==> src/rtl/mem_arbiter.sv <==
// -----------------------------------------------------------------------------
// mem_arbiter
//
// Shares one unified single-port memory between the pipeline's instruction
// fetch port (IF) and data port (MEM stage). Requests are serialised with a
// fair alternating grant. Address, write data and read data are registered,
// and each completed access returns a one-cycle ready pulse that the hazard
// logic uses to release its stall.
//
// Parameters
//   XLEN     address / data width
//   TIMEOUT  maximum cycles a granted access waits for mem_ack (watchdog only)
//
// Optional feature
//   ARB_TIMEOUT_EN  when defined, a wait counter abandons an access after
//                   TIMEOUT cycles without mem_ack. The matching ready pulses
//                   together with err and the matching rdata is loaded with 0.
//                   When undefined, the arbiter waits indefinitely and err is 0.
//
// Ports
//   clk        in   clock, all state changes on the rising edge
//   reset      in   asynchronous active-low reset
//   if_req     in   fetch request, held until if_ready
//   if_addr    in   fetch address (PC)
//   if_rdata   out  registered fetched instruction
//   if_ready   out  one-cycle pulse, fetch complete
//   d_req      in   data request, held until d_ready
//   d_we       in   1 = store, 0 = load
//   d_addr     in   data address
//   d_wdata    in   store data
//   d_rdata    out  registered load data
//   d_ready    out  one-cycle pulse, data access complete
//   mem_req    out  memory access active
//   mem_we     out  memory write enable
//   mem_addr   out  memory address
//   mem_wdata  out  memory write data
//   mem_rdata  in   memory read data, valid with mem_ack
//   mem_ack    in   memory completes the current access this cycle
//   err        out  one-cycle pulse alongside a ready pulse on a timeout
// -----------------------------------------------------------------------------
module mem_arbiter #(
  parameter int XLEN    = 32,
  parameter int TIMEOUT = 15
) (
  input  logic            clk,
  input  logic            reset,
  input  logic            if_req,
  input  logic [XLEN-1:0] if_addr,
  output logic [XLEN-1:0] if_rdata,
  output logic            if_ready,
  input  logic            d_req,
  input  logic            d_we,
  input  logic [XLEN-1:0] d_addr,
  input  logic [XLEN-1:0] d_wdata,
  output logic [XLEN-1:0] d_rdata,
  output logic            d_ready,
  output logic            mem_req,
  output logic            mem_we,
  output logic [XLEN-1:0] mem_addr,
  output logic [XLEN-1:0] mem_wdata,
  input  logic [XLEN-1:0] mem_rdata,
  input  logic            mem_ack,
  output logic            err
);

  // A zero timeout would abandon every access before the memory could answer.
  if (TIMEOUT < 1) begin : g_timeout_check
    $error("mem_arbiter: TIMEOUT must be at least 1");
  end

  typedef enum logic [1:0] {
    S_IDLE  = 2'd0,
    S_DATA  = 2'd1,
    S_INSTR = 2'd2
  } state_t;

  // Encoding of the port that received the most recent grant.
  localparam logic LG_DATA  = 1'b0;
  localparam logic LG_INSTR = 1'b1;

  state_t state;
  state_t state_nxt;
  logic   last_grant;

  logic   if_elig;
  logic   d_elig;
  logic   grant_d;
  logic   grant_i;
  logic   busy;
  logic   done;
  logic   timed_out;

  // ---------------------------------------------------------------------------
  // State register (process 1 of 3)
  // ---------------------------------------------------------------------------
  // NOTE: sequential state is assigned with <= so every register samples the
  // values from before the edge, independent of statement order.
  always_ff @(posedge clk or negedge reset) begin
    if (!reset) begin
      state      <= S_IDLE;
      last_grant <= LG_INSTR;
    end else begin
      state <= state_nxt;
      if (grant_d)      last_grant <= LG_DATA;
      else if (grant_i) last_grant <= LG_INSTR;
    end
  end

  // ---------------------------------------------------------------------------
  // Next-state logic (process 2 of 3)
  // ---------------------------------------------------------------------------
  // NOTE: the default assignment at the top keeps this block purely
  // combinational; a path that leaves state_nxt unassigned would infer a latch.
  always_comb begin
    state_nxt = state;
    unique case (state)
      S_IDLE: begin
        if (grant_d)      state_nxt = S_DATA;
        else if (grant_i) state_nxt = S_INSTR;
      end
      S_DATA, S_INSTR: begin
        if (done) state_nxt = S_IDLE;
      end
      default: state_nxt = S_IDLE;
    endcase
  end

  // ---------------------------------------------------------------------------
  // Output / grant decode (process 3 of 3)
  // ---------------------------------------------------------------------------
  // A port whose ready is pulsing this cycle has just been served; excluding it
  // here is what stops the same port being re-granted in its ready cycle.
  always_comb begin
    if_elig = if_req & ~if_ready;
    d_elig  = d_req  & ~d_ready;
    grant_d = 1'b0;
    grant_i = 1'b0;
    if (state == S_IDLE) begin
      // Both eligible: serve the port that did not get the previous grant.
      grant_d = d_elig  & (~if_elig | (last_grant == LG_INSTR));
      grant_i = if_elig & (~d_elig  | (last_grant == LG_DATA));
    end
    busy    = (state != S_IDLE);
    mem_req = busy;
    // mem_ack beats the watchdog: timed_out is only raised without an ack.
    done    = busy & (mem_ack | timed_out);
  end

  // ---------------------------------------------------------------------------
  // Optional wait watchdog
  // ---------------------------------------------------------------------------
`ifdef ARB_TIMEOUT_EN
  localparam int CW = $clog2(TIMEOUT + 1);

  logic [CW-1:0] wait_cnt;

  // The cycle in which the counter already shows TIMEOUT-1 is the TIMEOUT-th
  // cycle without an ack, so the access is dropped at the end of that cycle.
  assign timed_out = busy & ~mem_ack & (wait_cnt == CW'(TIMEOUT - 1));

  always_ff @(posedge clk or negedge reset) begin
    if (!reset) begin
      wait_cnt <= '0;
    end else if (grant_d | grant_i) begin
      wait_cnt <= '0;
    end else if (busy & ~mem_ack & ~timed_out) begin
      wait_cnt <= wait_cnt + 1'b1;
    end
  end
`else
  assign timed_out = 1'b0;
  assign err       = 1'b0;
`endif

  // ---------------------------------------------------------------------------
  // Registered datapath and ready pulses
  // ---------------------------------------------------------------------------
  // The mem_* registers load only at grant, so requester changes to address or
  // data while an access is in flight never reach the memory.
  always_ff @(posedge clk or negedge reset) begin
    if (!reset) begin
      mem_we    <= 1'b0;
      mem_addr  <= '0;
      mem_wdata <= '0;
      if_rdata  <= '0;
      d_rdata   <= '0;
      if_ready  <= 1'b0;
      d_ready   <= 1'b0;
`ifdef ARB_TIMEOUT_EN
      err       <= 1'b0;
`endif
    end else begin
      if_ready <= 1'b0;
      d_ready  <= 1'b0;
`ifdef ARB_TIMEOUT_EN
      err      <= done & timed_out;
`endif

      if (grant_d) begin
        mem_we    <= d_we;
        mem_addr  <= d_addr;
        mem_wdata <= d_wdata;
      end else if (grant_i) begin
        mem_we    <= 1'b0;
        mem_addr  <= if_addr;
        mem_wdata <= '0;
      end

      // Store completions load d_rdata too; the consumer ignores it.
      if (done && state == S_DATA) begin
        d_rdata <= timed_out ? '0 : mem_rdata;
        d_ready <= 1'b1;
      end
      if (done && state == S_INSTR) begin
        if_rdata <= timed_out ? '0 : mem_rdata;
        if_ready <= 1'b1;
      end
    end
  end

endmodule

==> config.mk <==
export PLATFORM = asap7
export DESIGN_NAME = mem_arbiter
export DESIGN_NICKNAME = d
export VERILOG_FILES = /design/src/rtl/mem_arbiter.sv
export SDC_FILE = /design/constraint.sdc
export NUM_CORES = 1
export LEC_CHECK = 0
export ABC_AREA = 0
export ABC_CLOCK_PERIOD_IN_PS = 255
export BUFFER_PORTS_ARGS = -buffer_cell BUFx2_ASAP7_75t_R
export CAP_MARGIN = 20
export CELL_PAD_IN_SITES_DETAIL_PLACEMENT = 0
export CELL_PAD_IN_SITES_GLOBAL_PLACEMENT = 1
export CORE_ASPECT_RATIO = 1.75
export CORE_UTILIZATION = 42
export CORNER = BC
export DETAILED_ROUTE_END_ITERATION = 6
export GPL_TIMING_DRIVEN = 0
export HOLD_SLACK_MARGIN = 2.0
export PLACE_DENSITY = 0.88
export SLEW_MARGIN = 5
export SYNTH_ARGS = -nofsm -noshare
export SYNTH_HDL_FRONTEND = slang
export SYNTH_SLANG_ARGS = --single-unit
export TNS_END_PERCENT = 1
==> constraint.sdc <==
# times in ps, capacitances in fF
create_clock -name clk -period 255 [get_ports clk]
set_input_delay 38.25 -clock clk [delete_from_list [all_inputs] [get_ports clk]]
set_output_delay 38.25 -clock clk [all_outputs]
set_load 5 [all_outputs]
======== Word level (Yosys, flattened, before mapping) ========
Index checks and enable logic that the tools add are counted.
W data, S select, Z words.
storage, ports and cells
  register bits after elaboration ......... 134
  input port bits ......................... 134
  output and inout bits ................... 133
  word-level logic and storage cells ...... 48
cells by class
  eq/ne operators ......................... 4
  multiplexer cells ....................... 16
  bitwise gates (word level) .............. 12
  reductions and logical operators ........ 7
operators by type and width
  operator              number
  $mux W32              4
  $mux W1               8
  $mux W2               3
  $and A1 B1 Y1         5
  $not A1 Y1            5
  $pmux W2 S2           1
  $reduce_bool A2 Y1    2
  $ne A3 B3 Y1 const B  1
  $eq A2 B1 Y1 const B  1
  $eq A2 B2 Y1 const B  1
  $logic_and A1 B1 Y1   2
  $logic_not A2 Y1      1
  $ne A2 B2 Y1 const B  1
  $or A1 B1 Y1          2
  $reduce_and A2 Y1     1
  $reduce_or A2 Y1      1

======== Depth between registers and ports, before layout ========
Gate-level depths: netlist (run 1).
  depth in word-level cells ............... 9
  gate-level depth with buffers ........... 6
  gate-level depth less buffers ........... 3

======== Worst setup path before layout (run 1) ========
OpenSTA, ideal clock, no wires.
  path type ............................... reg2reg
  start point ............................. register if_ready
  end point ............................... register mem_wdata[13]
  setup time .............................. 15.0 ps
  arrival ................................. 155.1 ps
  data required time ...................... 240.0 ps
  slack ................................... 84.9 ps
  stages on the path, launching flop included .. 7
  buffers on the path ..................... 3
  clock period less this slack ............ 170.1 ps
  cells stage by stage .................... DFFASRHQNx1 -> AO22x1 -> BUFx2 -> NAND2x1 -> BUFx3 -> BUFx2 -> AO32x1
between the ends
  cells in the longest elaborated chain, start to end .. 7
  elaborated cells between the ends (all ways) .. 10
  classes of those cells .................. mux: 3; bitwise: 6; reduce/logical: 1
ends and longest elaborated chain
  item                                            line  source
  from (decl)                                     50    output logic if_ready,
  from (signal assigned)                          187   if_ready <= 1'b0;
  from (signal assigned)                          193   if_ready <= 1'b0;
  from (signal assigned)                          216   if_ready <= 1'b1;
  $not A1 Y1 *                                    134   if_elig = if_req & ~if_ready;
  $and A1 B1 Y1 *                                 134
  $not A1 Y1                                      140   grant_d = d_elig & (~if_elig | (last_grant == LG_INSTR));
  $or A1 B1 Y1                                    140
  $and A1 B1 Y1                                   140
  $mux W1                                         138   if (state == S_IDLE) begin
  $mux W32 or $reduce_bool A2 Y1 (tied branches)  -
  to (signal assigned)                            202   mem_wdata <= d_wdata;
  to (decl)                                       60    output logic [XLEN-1:0] mem_wdata,
Mark *: on every way between the ends. The rest lies on a longest branch, timed or not.
A chain may end at the register's enable or synchronous reset.

======== Worst setup path in the final report (run 1) ========
  start point ............................. register state[0]
  end point ............................... output port mem_req
between the ends
  cells in the longest elaborated chain, start to end .. 1
ends and longest elaborated chain
  item                    line  source
  from (decl)             81    state_t state;
  from (signal assigned)  103   state <= state_nxt;
  $reduce_bool A2 Y1      143   busy = (state != S_IDLE);
  to (decl)               57    output logic mem_req,
No other way between the ends.

==> results of run 1 <==
==> cell usage in the layout, fill, tap and decap left out, drive strengths merged <==
cell type / n
AO21: 62
AO22: 1
TIEHI: 134
OA21: 1
OR3: 2
AOI221: 32
NAND2: 2
NAND3: 1
AOI21: 2
AO32: 35
AND2: 2
TIELO: 1
INV: 207
AND3: 64
BUF: 486
AND4: 65
DFFASRHQN: 134
==> critical path: stages (launching register included) <==
cell	delay, ps
DFFASRHQNx1	39
BUFx3	21
AND2x2	26
BUFx2	26
INVx1	8
BUFx2	20
==> registers in the layout (all words and copies together), names as in the netlist <==
register,cells
d_rdata,32
mem_we,1
mem_addr,32
if_rdata,32
if_ready,1
mem_wdata,32
d_ready,1
last_grant,1
state,2
==> through the flow <==
step	hold WS [ps]	cells	total power [mW]	utilization (%)	TNS [ps]
finish	5.109	1375	4.990	63.75	0
global route	2.045	1375	5.139	63.75	0
CTS	2.228	1373	5.005	63.68	0
detailed placement	39.57	1212	4.033	56.71	0
global placement	39.30	1210	4.022	56.41	-9.308
floorplan	12.46	801	3.319	-	0
==> final timing paths <==
path / to
worst max-delay path: mem_req
worst min-delay path: mem_addr[12]$_DFFE_PN0P_
worst max register to register: mem_wdata[17]$_DFFE_PN0P_
worst min register to register: if_rdata[21]$_DFFE_PN0P_
max in group asynchronous: if_ready$_DFF_PN0_
min in group asynchronous: last_grant$_DFFE_PN1P_
==> cell families after synthesis <==
group | after synthesis | synth area share, %
AND/OR/NAND/NOR | 136 | 13.78
flip-flops | 134 | 54.13
buffers and inverters | 263 | 14.40
AO/OA/AOI/OAI | 133 | 17.59
other | 2 | 0.09323
==> area by class of cell <==
class                      count  area [µm²]
fill                        1204       79.15
sequential                   134       50.80
timing repair buffer         398       29.52
multi-input combinational    269       29.44
inverter                     204       8.923
tie                          135       5.905
clock buffer                  29       5.555
buffer                        59       4.593
tap                          144       4.199
clock inverter                 3      0.2624
==> cells in the mapped netlist, drive strengths merged <==
master       n  area (µm²)
OR3          2      0.1750
BUF         59       4.593
AOI21        2      0.2333
AOI221      32       6.532
OA21         1      0.1021
INV        204       8.923
NAND2        2      0.1750
AO21        62       5.424
DFFASRHQN  134       50.80
AO22         1      0.1312
AND2         2      0.1750
AND4        65       6.648
TIELO        1     0.04374
AND3        64       5.599
AO32        35       4.082
NAND3        1      0.1604
TIEHI        1     0.04374
==> power groups by stage <==
stage / combinational, mW / clock [mW] / sequential [mW]
after detailed placement: 2.51 / 0 / 1.53
after floorplan: 1.81 / 0 / 1.51
after global placement: 2.49 / 0 / 1.53
final: 2.55 / 0.925 / 1.51
after CTS: 2.56 / 0.934 / 1.51
after global routing: 2.65 / 0.957 / 1.53
==> layer usage <==
layer / vias to the layer above / track usage, %
M6: 0 / 0
M3: 588 / 25.98
M4: 172 / 4.009
M5: 2 / 5.081
M7: - / 0
M1: 3180 / -
M2: 4456 / 21.28
==> impl_metrics.env, run 1 <==
export IMPL_dr_pass1_iters=4
export IMPL_path_clk_slew_ps=11
export IMPL_grt_pass1_vias=8264
export IMPL_start_util_pct=42.98
export IMPL_dr_first_iter_drc_count=166
export IMPL_rrSetupSlack_ps=63
export IMPL_p_leak_nw=61.83
export IMPL_die_width_um=13.30
export IMPL_syn_inst=668
export IMPL_num_rows=72
export IMPL_hp_class="input port to flop"
export IMPL_r2r_start="if_ready$_DFF_PN0_"
export IMPL_routed_wirelength_um=2703
export IMPL_grtUsageTotal_pct=11.57
export IMPL_cts_sinks=134
export IMPL_post_place_ws_ps=65.84
export IMPL_r2r_cells=6
export IMPL_vias=8398
export IMPL_post_cts_resized=0
export IMPL_yosys_cell_types_count=21
export IMPL_drcViolationCount=0
export IMPL_cts_tree="built"
export IMPL_postRouteAntennaNets=0
export IMPL_stdcell_area_um2=139.2
export IMPL_combPwrFrac_pct=51.2
export IMPL_cp_startpoint="state[0]$_DFFE_PN0P_"
export IMPL_setup_ws_ps=13.10
export IMPL_ys_seq_elements=134
export IMPL_top_level_ports=267
export IMPL_clk_path_buf_depth=2
export IMPL_outcome="finished, final reports clean"
export IMPL_critPathKind="flop to output port"
export IMPL_root_buffer="BUFx4"
export IMPL_synth_area_um2=93.84
export IMPL_max_clock_freq_mhz=4134
export IMPL_wl_m2_um=839
export IMPL_grt_overflow=0
export IMPL_dp_hpwl_um=2001
export IMPL_hold_viol=0
export IMPL_path_max_fanout=10
export IMPL_wl_per_cell_um=1.966
export IMPL_holdPathStages=4
export IMPL_power_frac_clock_pct=18.5
export IMPL_insertion_delay_ps=62
export IMPL_intPower_mw=2.901
export IMPL_maxSlewViolCount=0
export IMPL_h_tree_depth=4
export IMPL_nets=1352
export IMPL_p_sw_mw=2.089
export IMPL_port_buffers=265
export IMPL_crit_arrival_ps=204
export IMPL_via_per_inst=6.108
export IMPL_diodes=0
export IMPL_wl_m4_um=243
export IMPL_period_needed_ps=241.9
export IMPL_switching_share_pct=41.86
export IMPL_placed_area_um2=123.8
export IMPL_drv_cap=0
export IMPL_setup_violations_final=0
export IMPL_grt_pass1_wl_um=4237
export IMPL_finClkSkew_ps=2.784
export IMPL_pwr_share_seq_pct=30.3
export IMPL_grt_max_degree=56
export IMPL_avgSynthCellArea_um2=0.1405
export IMPL_hold_start="d_addr[12]"
export IMPL_required_ps=217
export IMPL_end_kind="output port"
export IMPL_die_h_um=21.77
export IMPL_cts_buffers=17
export IMPL_powerDensity_mw_per_mm2=35850
export IMPL_gp_congestion=0.5600
export IMPL_rsz0062_at_grt="false"
export IMPL_syn_to_final_growth_pct=48.34
export IMPL_slew_headroom_pct=67.00
export IMPL_postCtsSetupRepairBufs=0
export IMPL_drive_gt1_share_pct=40.05
export IMPL_tightest_slew_ps=105.6
export IMPL_irDropWorstVdd_v=0.01665
export IMPL_cts_hold_buf=129
export IMPL_wl_m3_um=1473
export IMPL_dieArea_um2=289.6
export IMPL_start_kind="flop"
export IMPL_ys_seq_area_share_pct=54.13
export IMPL_yosysWarnings=1
export IMPL_post_route_period_util_pct=94.86
export IMPL_coreArea_um2=218.4
Note: power is estimated with default switching activity, not from simulation.
==> run 2, diff against run 1 <==
--- a/config.mk
+++ b/config.mk
@@ -18,6 +18,7 @@
 export GPL_TIMING_DRIVEN = 0
 export HOLD_SLACK_MARGIN = 2.0
 export PLACE_DENSITY = 0.88
+export SETUP_SLACK_MARGIN = 50.0
 export SLEW_MARGIN = 5
 export SYNTH_ARGS = -nofsm -noshare
 export SYNTH_HDL_FRONTEND = slang
==> run 2 against run 1 <==
Effect of this change:
- final cell count rose by 0.29%
- sequential cell count did not move
- die area did not move
- first-iteration DRC count fell by 8.4%
- clock power barely moved
- total power rose by 0.87%
- cell area rose by 0.48%
- hold slack improved by 0.20 ps
- combinational power rose by 2%
- clock skew fell by 0.13 ps
- routed wire length rose by 0.41%
==> impl_metrics.env, run 2 (synthesized netlist as in run 1, its figures left out) <==
export IMPL_outcome="finished, final reports clean"
export IMPL_cts_sinks=134
export IMPL_slowest_delay_ps=42
export IMPL_postRouteAntennaNets=0
export IMPL_critPathBufInv=4
export IMPL_grt_pass1_wl_um=4249
export IMPL_powerDensity_mw_per_mm2=35990
export IMPL_via_per_inst=6.126
export IMPL_die_h_um=21.77
export IMPL_max_clock_freq_mhz=4958
export IMPL_path_delay_family="buffers and inverters"
export IMPL_port_buffers=265
export IMPL_fillers=1201
export IMPL_mostFrequentLayoutCells="442 x BUFx2, 203 x INVx1, 134 x DFFASRHQNx1, 134 x TIEHIx1"
export IMPL_cts_tree="built"
export IMPL_path_cells="BUFx6f > AND2x4 > BUFx6f > INVx3 > BUFx6f"
export IMPL_dr_first_iter_drc_count=152
export IMPL_rsz0062_at_grt="true"
export IMPL_vias=8448
export IMPL_die_width_um=13.30
export IMPL_holdPathStages=4
export IMPL_diodes=0
export IMPL_crit_arrival_ps=163
export IMPL_num_rows=72
export IMPL_p_leak_nw=62.58
export IMPL_hold_viol=0
export IMPL_dp_hpwl_um=2001
export IMPL_irDropWorstVdd_v=0.01748
export IMPL_post_route_period_util_pct=79.10
export IMPL_dr_pass1_iters=4
export IMPL_grt_pass1_vias=8287
export IMPL_wl_per_cell_um=1.968
export IMPL_syn_to_final_growth_pct=49.05
export IMPL_period_needed_ps=201.7
export IMPL_post_place_ws_ps=65.84
export IMPL_start_kind="flop"
export IMPL_grtUsageTotal_pct=11.61
export IMPL_critPathKind="flop to output port"
export IMPL_drive_gt1_share_pct=40.32
export IMPL_clk_path_buf_depth=2
export IMPL_required_ps=217
export IMPL_end_kind="output port"
export IMPL_setup_violations_final=0
export IMPL_nets=1356
export IMPL_insertion_delay_ps=62
export IMPL_start_util_pct=42.98
export IMPL_tightest_slew_ps=107.5
export IMPL_maxSlewViolCount=0
export IMPL_cpMostUsedCell="BUFx6f"
export IMPL_setup_ws_ps=53.30
export IMPL_routed_wirelength_um=2714
export IMPL_coreArea_um2=218.4
export IMPL_r2r_cells=6
export IMPL_final_util_pct=64.06
export IMPL_drv_cap=0
export IMPL_grt_overflow=0
export IMPL_mostFrequentLayoutCell="BUFx2"
export IMPL_root_buffer="BUFx4"
export IMPL_top_level_ports=267
export IMPL_gp_congestion=0.5600
export IMPL_holdWs_ps=5.310
export IMPL_cts_buffers=17
export IMPL_dieArea_um2=289.6
export IMPL_crit_slowest_cell="DFFASRHQNx1"
export IMPL_slew_headroom_pct=66.39
export IMPL_cp_depth=5
export IMPL_hp_class="input port to flop"
export IMPL_drcViolationCount=0
export IMPL_h_tree_depth=4
export IMPL_path_max_fanout=2
export IMPL_finClkSkew_ps=2.651
export IMPL_grt_max_degree=56
export IMPL_path_clk_slew_ps=11
[run 2: changes by cell type in the layout (fill, tap and decap cells not counted), sizes merged]
| cell | before | now |
|---|---|---|
| BUF | 486 | 490 |
[run 2: final timing paths]
path,start,end,slack [ps]
max reg2reg,state[0]$_DFFE_PN0P_,mem_addr[3]$_DFFE_PN0P_,61
min reg2reg,if_rdata[0]$_DFFE_PN0P_,if_rdata[0]$_DFFE_PN0P_,40
min in group asynchronous,reset,last_grant$_DFFE_PN1P_,12
max in group asynchronous,reset,if_ready$_DFF_PN0_,176
max,state[1]$_DFFE_PN0P_,mem_req,53
min,d_addr[12],mem_addr[12]$_DFFE_PN0P_,5
[run 2: area by class of cell]
type	instances	area [µm²]	area share, %
Sequential cell	134	50.80	36.32
Timing Repair Buffer	402	29.95	21.41
Multi-Input combinational cell	269	29.50	21.09
Inverter	204	8.952	6.400
Tie cell	135	5.905	4.222
Clock buffer	29	5.555	3.972
Buffer	59	4.753	3.398
Tap cell	144	4.199	3.002
Clock inverter	3	0.2624	0.1876
[run 2: power breakdown]
group          internal (mW)  switching [mW]
Clock                  0.606           0.317
Combinational          0.984            1.61
Sequential              1.35           0.166
[run 2: what timing repair did]
item | CTS | global route
setup buffers | 4 | 0
hold buffers | 129 | 2
endpoints found under the setup margin | 1 | 1
resized for setup | 10 | 1
pin swaps | 1 | 1
hold endpoints to repair | 155 | 2
[run 2: through the flow]
| step | instances | setup TNS (ps) | instance area [µm²] | total power, mW |
|---|---|---|---|---|
| CTS | 1377 | 0 | 139.7 | 5.047 |
| detailed placement | 1212 | 0 | 123.8 | 4.033 |
| floorplan | 801 | 0 | 99.65 | 3.319 |
| finish | 1379 | 0 | 139.9 | 5.033 |
| global placement | 1210 | -9.308 | 123.2 | 4.022 |
| global route | 1379 | 0 | 139.9 | 5.184 |
[run 2: worst register-to-register path, stage delays in order, from the launching register on]
cell	delay, ps
DFFASRHQNx1	42
BUFx6f	14
BUFx3	18
AND4x2	34
NAND2x1	22
BUFx3	30
AOI221x1	18
[run 2: layer usage]
metal	track usage [%]	up-vias	routed length, µm
M7	0	-	0
M6	0	0	0
M5	5.122	0	150
M4	4.022	177	253
M3	26.07	603	1478
M2	21.31	4480	832
M1	-	3188	-
==> run 3, diff against run 2 <==
--- a/config.mk
+++ b/config.mk
@@ -6,18 +6,18 @@
 export NUM_CORES = 1
 export LEC_CHECK = 0
 export ABC_AREA = 0
-export ABC_CLOCK_PERIOD_IN_PS = 255
+export ABC_CLOCK_PERIOD_IN_PS = 181
 export BUFFER_PORTS_ARGS = -buffer_cell BUFx2_ASAP7_75t_R
 export CAP_MARGIN = 20
 export CELL_PAD_IN_SITES_DETAIL_PLACEMENT = 0
 export CELL_PAD_IN_SITES_GLOBAL_PLACEMENT = 1
 export CORE_ASPECT_RATIO = 1.75
-export CORE_UTILIZATION = 42
+export CORE_UTILIZATION = 36
 export CORNER = BC
 export DETAILED_ROUTE_END_ITERATION = 6
 export GPL_TIMING_DRIVEN = 0
 export HOLD_SLACK_MARGIN = 2.0
-export PLACE_DENSITY = 0.88
+export PLACE_DENSITY = 0.81
 export SETUP_SLACK_MARGIN = 50.0
 export SLEW_MARGIN = 5
 export SYNTH_ARGS = -nofsm -noshare
==> constraint.sdc (replaced) <==
# times in ps, capacitances in fF
create_clock -name clk -period 181 [get_ports clk]
set_input_delay 27.15 -clock clk [delete_from_list [all_inputs] [get_ports clk]]
set_output_delay 27.15 -clock clk [all_outputs]
set_load 5 [all_outputs]
==> run 3 against run 2 <==
Effect of this change:
- the flow now finishes with violations (setup timing)
- hold slack worse by 1.7 ps
- sequential share of layout area decreased by 3.0 points
- sequential cell count stayed put
- combinational power up 57%
- count of clock-buffer cells in the layout shrank 8
- global-route usage decreased by 0.43 points
- via count up 7.4%
- setup slack worse by 66 ps
- critical path type is now flop to flop
==> impl_metrics.env, run 3 (synthesized netlist as in run 1, its figures left out) <==
export IMPL_outcome="complete, but fails checks"
export IMPL_violations="setup timing"
export IMPL_grt_pass1_vias=8962
export IMPL_cts_sinks=134
export IMPL_holdWs_ps=3.572
export IMPL_hp_class="input port to flop"
export IMPL_hold_viol=0
export IMPL_cts_tree="built"
export IMPL_r2r_start="state[0]$_DFFE_PN0P_"
export IMPL_die_width_um=14.20
export IMPL_post_route_period_util_pct=107.1
export IMPL_coreArea_um2=255.9
export IMPL_p_sw_mw=3.073
export IMPL_rsz0062_at_grt="true"
export IMPL_tightest_slew_ps=131.2
export IMPL_setup_violations_final=60
export IMPL_power_frac_clock_pct=15.4
export IMPL_routed_wirelength_um=3027
export IMPL_dp_hpwl_um=2099
export IMPL_mostFrequentLayoutCell="BUFx2"
export IMPL_period_needed_ps=193.8
export IMPL_via_per_inst=5.957
export IMPL_grtUsageTotal_pct=11.18
export IMPL_path_clk_slew_ps=12
export IMPL_setup_ws_ps=-12.76
export IMPL_top_level_ports=267
export IMPL_diodes=0
export IMPL_postRouteAntennaNets=0
export IMPL_finalPower_mw=7.352
export IMPL_cp_startpoint="state[0]$_DFFE_PN0P_"
export IMPL_start_kind="flop"
export IMPL_mostFrequentLayoutCells="420 x BUFx2, 201 x INVx1, 146 x BUFx3, 134 x DFFASRHQNx1, 134 x TIEHIx1"
export IMPL_end_kind="flop"
export IMPL_insertion_delay_ps=64
export IMPL_setup_tns_ps=-400.6
export IMPL_combPwrFrac_pct=55.6
export IMPL_dr_pass1_iters=4
export IMPL_clk_path_buf_depth=2
export IMPL_p_leak_nw=72.76
export IMPL_gp_congestion=0.5666
export IMPL_finClkSkew_ps=4.398
export IMPL_crit_arrival_ps=247
export IMPL_irDropWorstVdd_v=0.01239
export IMPL_h_tree_depth=4
export IMPL_syn_to_final_growth_pct=62.31
export IMPL_drive_gt1_share_pct=46.45
export IMPL_grt_max_degree=55
export IMPL_root_buffer="BUFx4"
export IMPL_required_ps=234
export IMPL_maxSlewViolCount=0
export IMPL_nets=1489
export IMPL_num_rows=78
export IMPL_grt_overflow=0
export IMPL_wl_per_cell_um=1.988
export IMPL_post_place_ws_ps=-2.129
export IMPL_drcViolationCount=0
export IMPL_dieArea_um2=331.8
export IMPL_slew_headroom_pct=59.01
export IMPL_dr_first_iter_drc_count=188
export IMPL_die_h_um=23.36
export IMPL_hold_start="d_addr[27]"
export IMPL_powerDensity_mw_per_mm2=48270
export IMPL_vias=9072
export IMPL_port_buffers=265
export IMPL_critPathKind="flop to flop"
export IMPL_switching_share_pct=41.80
export IMPL_pwr_share_seq_pct=29.0
export IMPL_drv_cap=0
export IMPL_start_util_pct=36.67
export IMPL_cts_buffers=17
export IMPL_intPower_mw=4.279
export IMPL_max_clock_freq_mhz=5161
export IMPL_path_max_fanout=10
export IMPL_grt_pass1_wl_um=4566
run 3: cell types whose count changed in the layout (fill, tap and decap cells not counted), moves of 3 or more:
| cell | delta |
|---|---|
| BUFx4f | +8 |
| BUFx12 | -5 |
| INVx3 | +3 |
| BUFx6f | +12 |
| BUFx2 | -22 |
| BUFx3 | +133 |
run 3: power by group through the flow:
stage / Sequential, mW / Clock, mW / Combinational [mW]
after CTS: 2.13 / 1.15 / 4.05
final: 2.13 / 1.13 / 4.09
after floorplan: 2.12 / 0 / 2.57
after global routing: 2.16 / 1.19 / 4.24
after detailed placement: 2.15 / 0 / 3.56
after global placement: 2.15 / 0 / 3.54
run 3: repair_timing:
| item | in CTS | in global routing |
|---|---|---|
| endpoints found under the hold margin | 158 | 7 |
| gates cloned | 1 | 1 |
| hold buffers | 250 | 7 |
| setup endpoints to repair | 266 | 266 |
| gates resized for setup | 185 | 5 |
| pin swaps | 4 | 3 |
| setup buffers | 6 | 3 |
run 3: path summary, 6_finish.rpt:
| check | cells after the start | endpoint | slack, ps |
|---|---|---|---|
| worst max-delay path | 7 | mem_addr[14]$_DFFE_PN0P_ | -13 |
| worst min-delay path | 5 | mem_addr[27]$_DFFE_PN0P_ | 4 |
| worst max register to register | 7 | mem_addr[14]$_DFFE_PN0P_ | -13 |
| worst min register to register | 1 | if_rdata[0]$_DFFE_PN0P_ | 40 |
| max in group asynchronous | 5 | last_grant$_DFFE_PN1P_ | 86 |
| min in group asynchronous | 5 | mem_wdata[9]$_DFFE_PN0P_ | 14 |
run 3: metrics by stage:
step           utilization (%)  cell area, µm²  instances
2_1_floorplan                -           99.80        801
3_3_place_gp             48.33           123.7       1222
3_5_place_dp             48.59           124.3       1224
4_1_cts                  59.15           151.3       1512
5_1_grt                  59.52           152.3       1523
6_report                 59.52           152.3       1523
run 3: critical path, stage by stage, from the launching register on:
cell and delay, ps:
DFFASRHQNx1 43, BUFx6f 15, BUFx3 18, AND4x2 38
BUFx3 17, BUFx4f 16, AND3x1 22, AOI221x1 12
run 3: final cells by class:
class / instances / area [µm²]
multi-input cells: 269 / 29.58
clock buffers: 21 / 4.068
plain buffers: 59 / 5.934
well taps: 156 / 4.549
fillers: 1319 / 103.6
tie cells: 135 / 5.905
inverters: 204 / 8.981
clock inverters: 10 / 0.8602
repair buffers: 535 / 41.63
flip-flops and latches: 134 / 50.80
run 3: layer usage:
metal	GRT usage (%)	wire length (µm)
M4	4.119	298
M5	4.572	183
M2	20.73	937
M3	24.99	1607
M6	0	0
M7	0	0
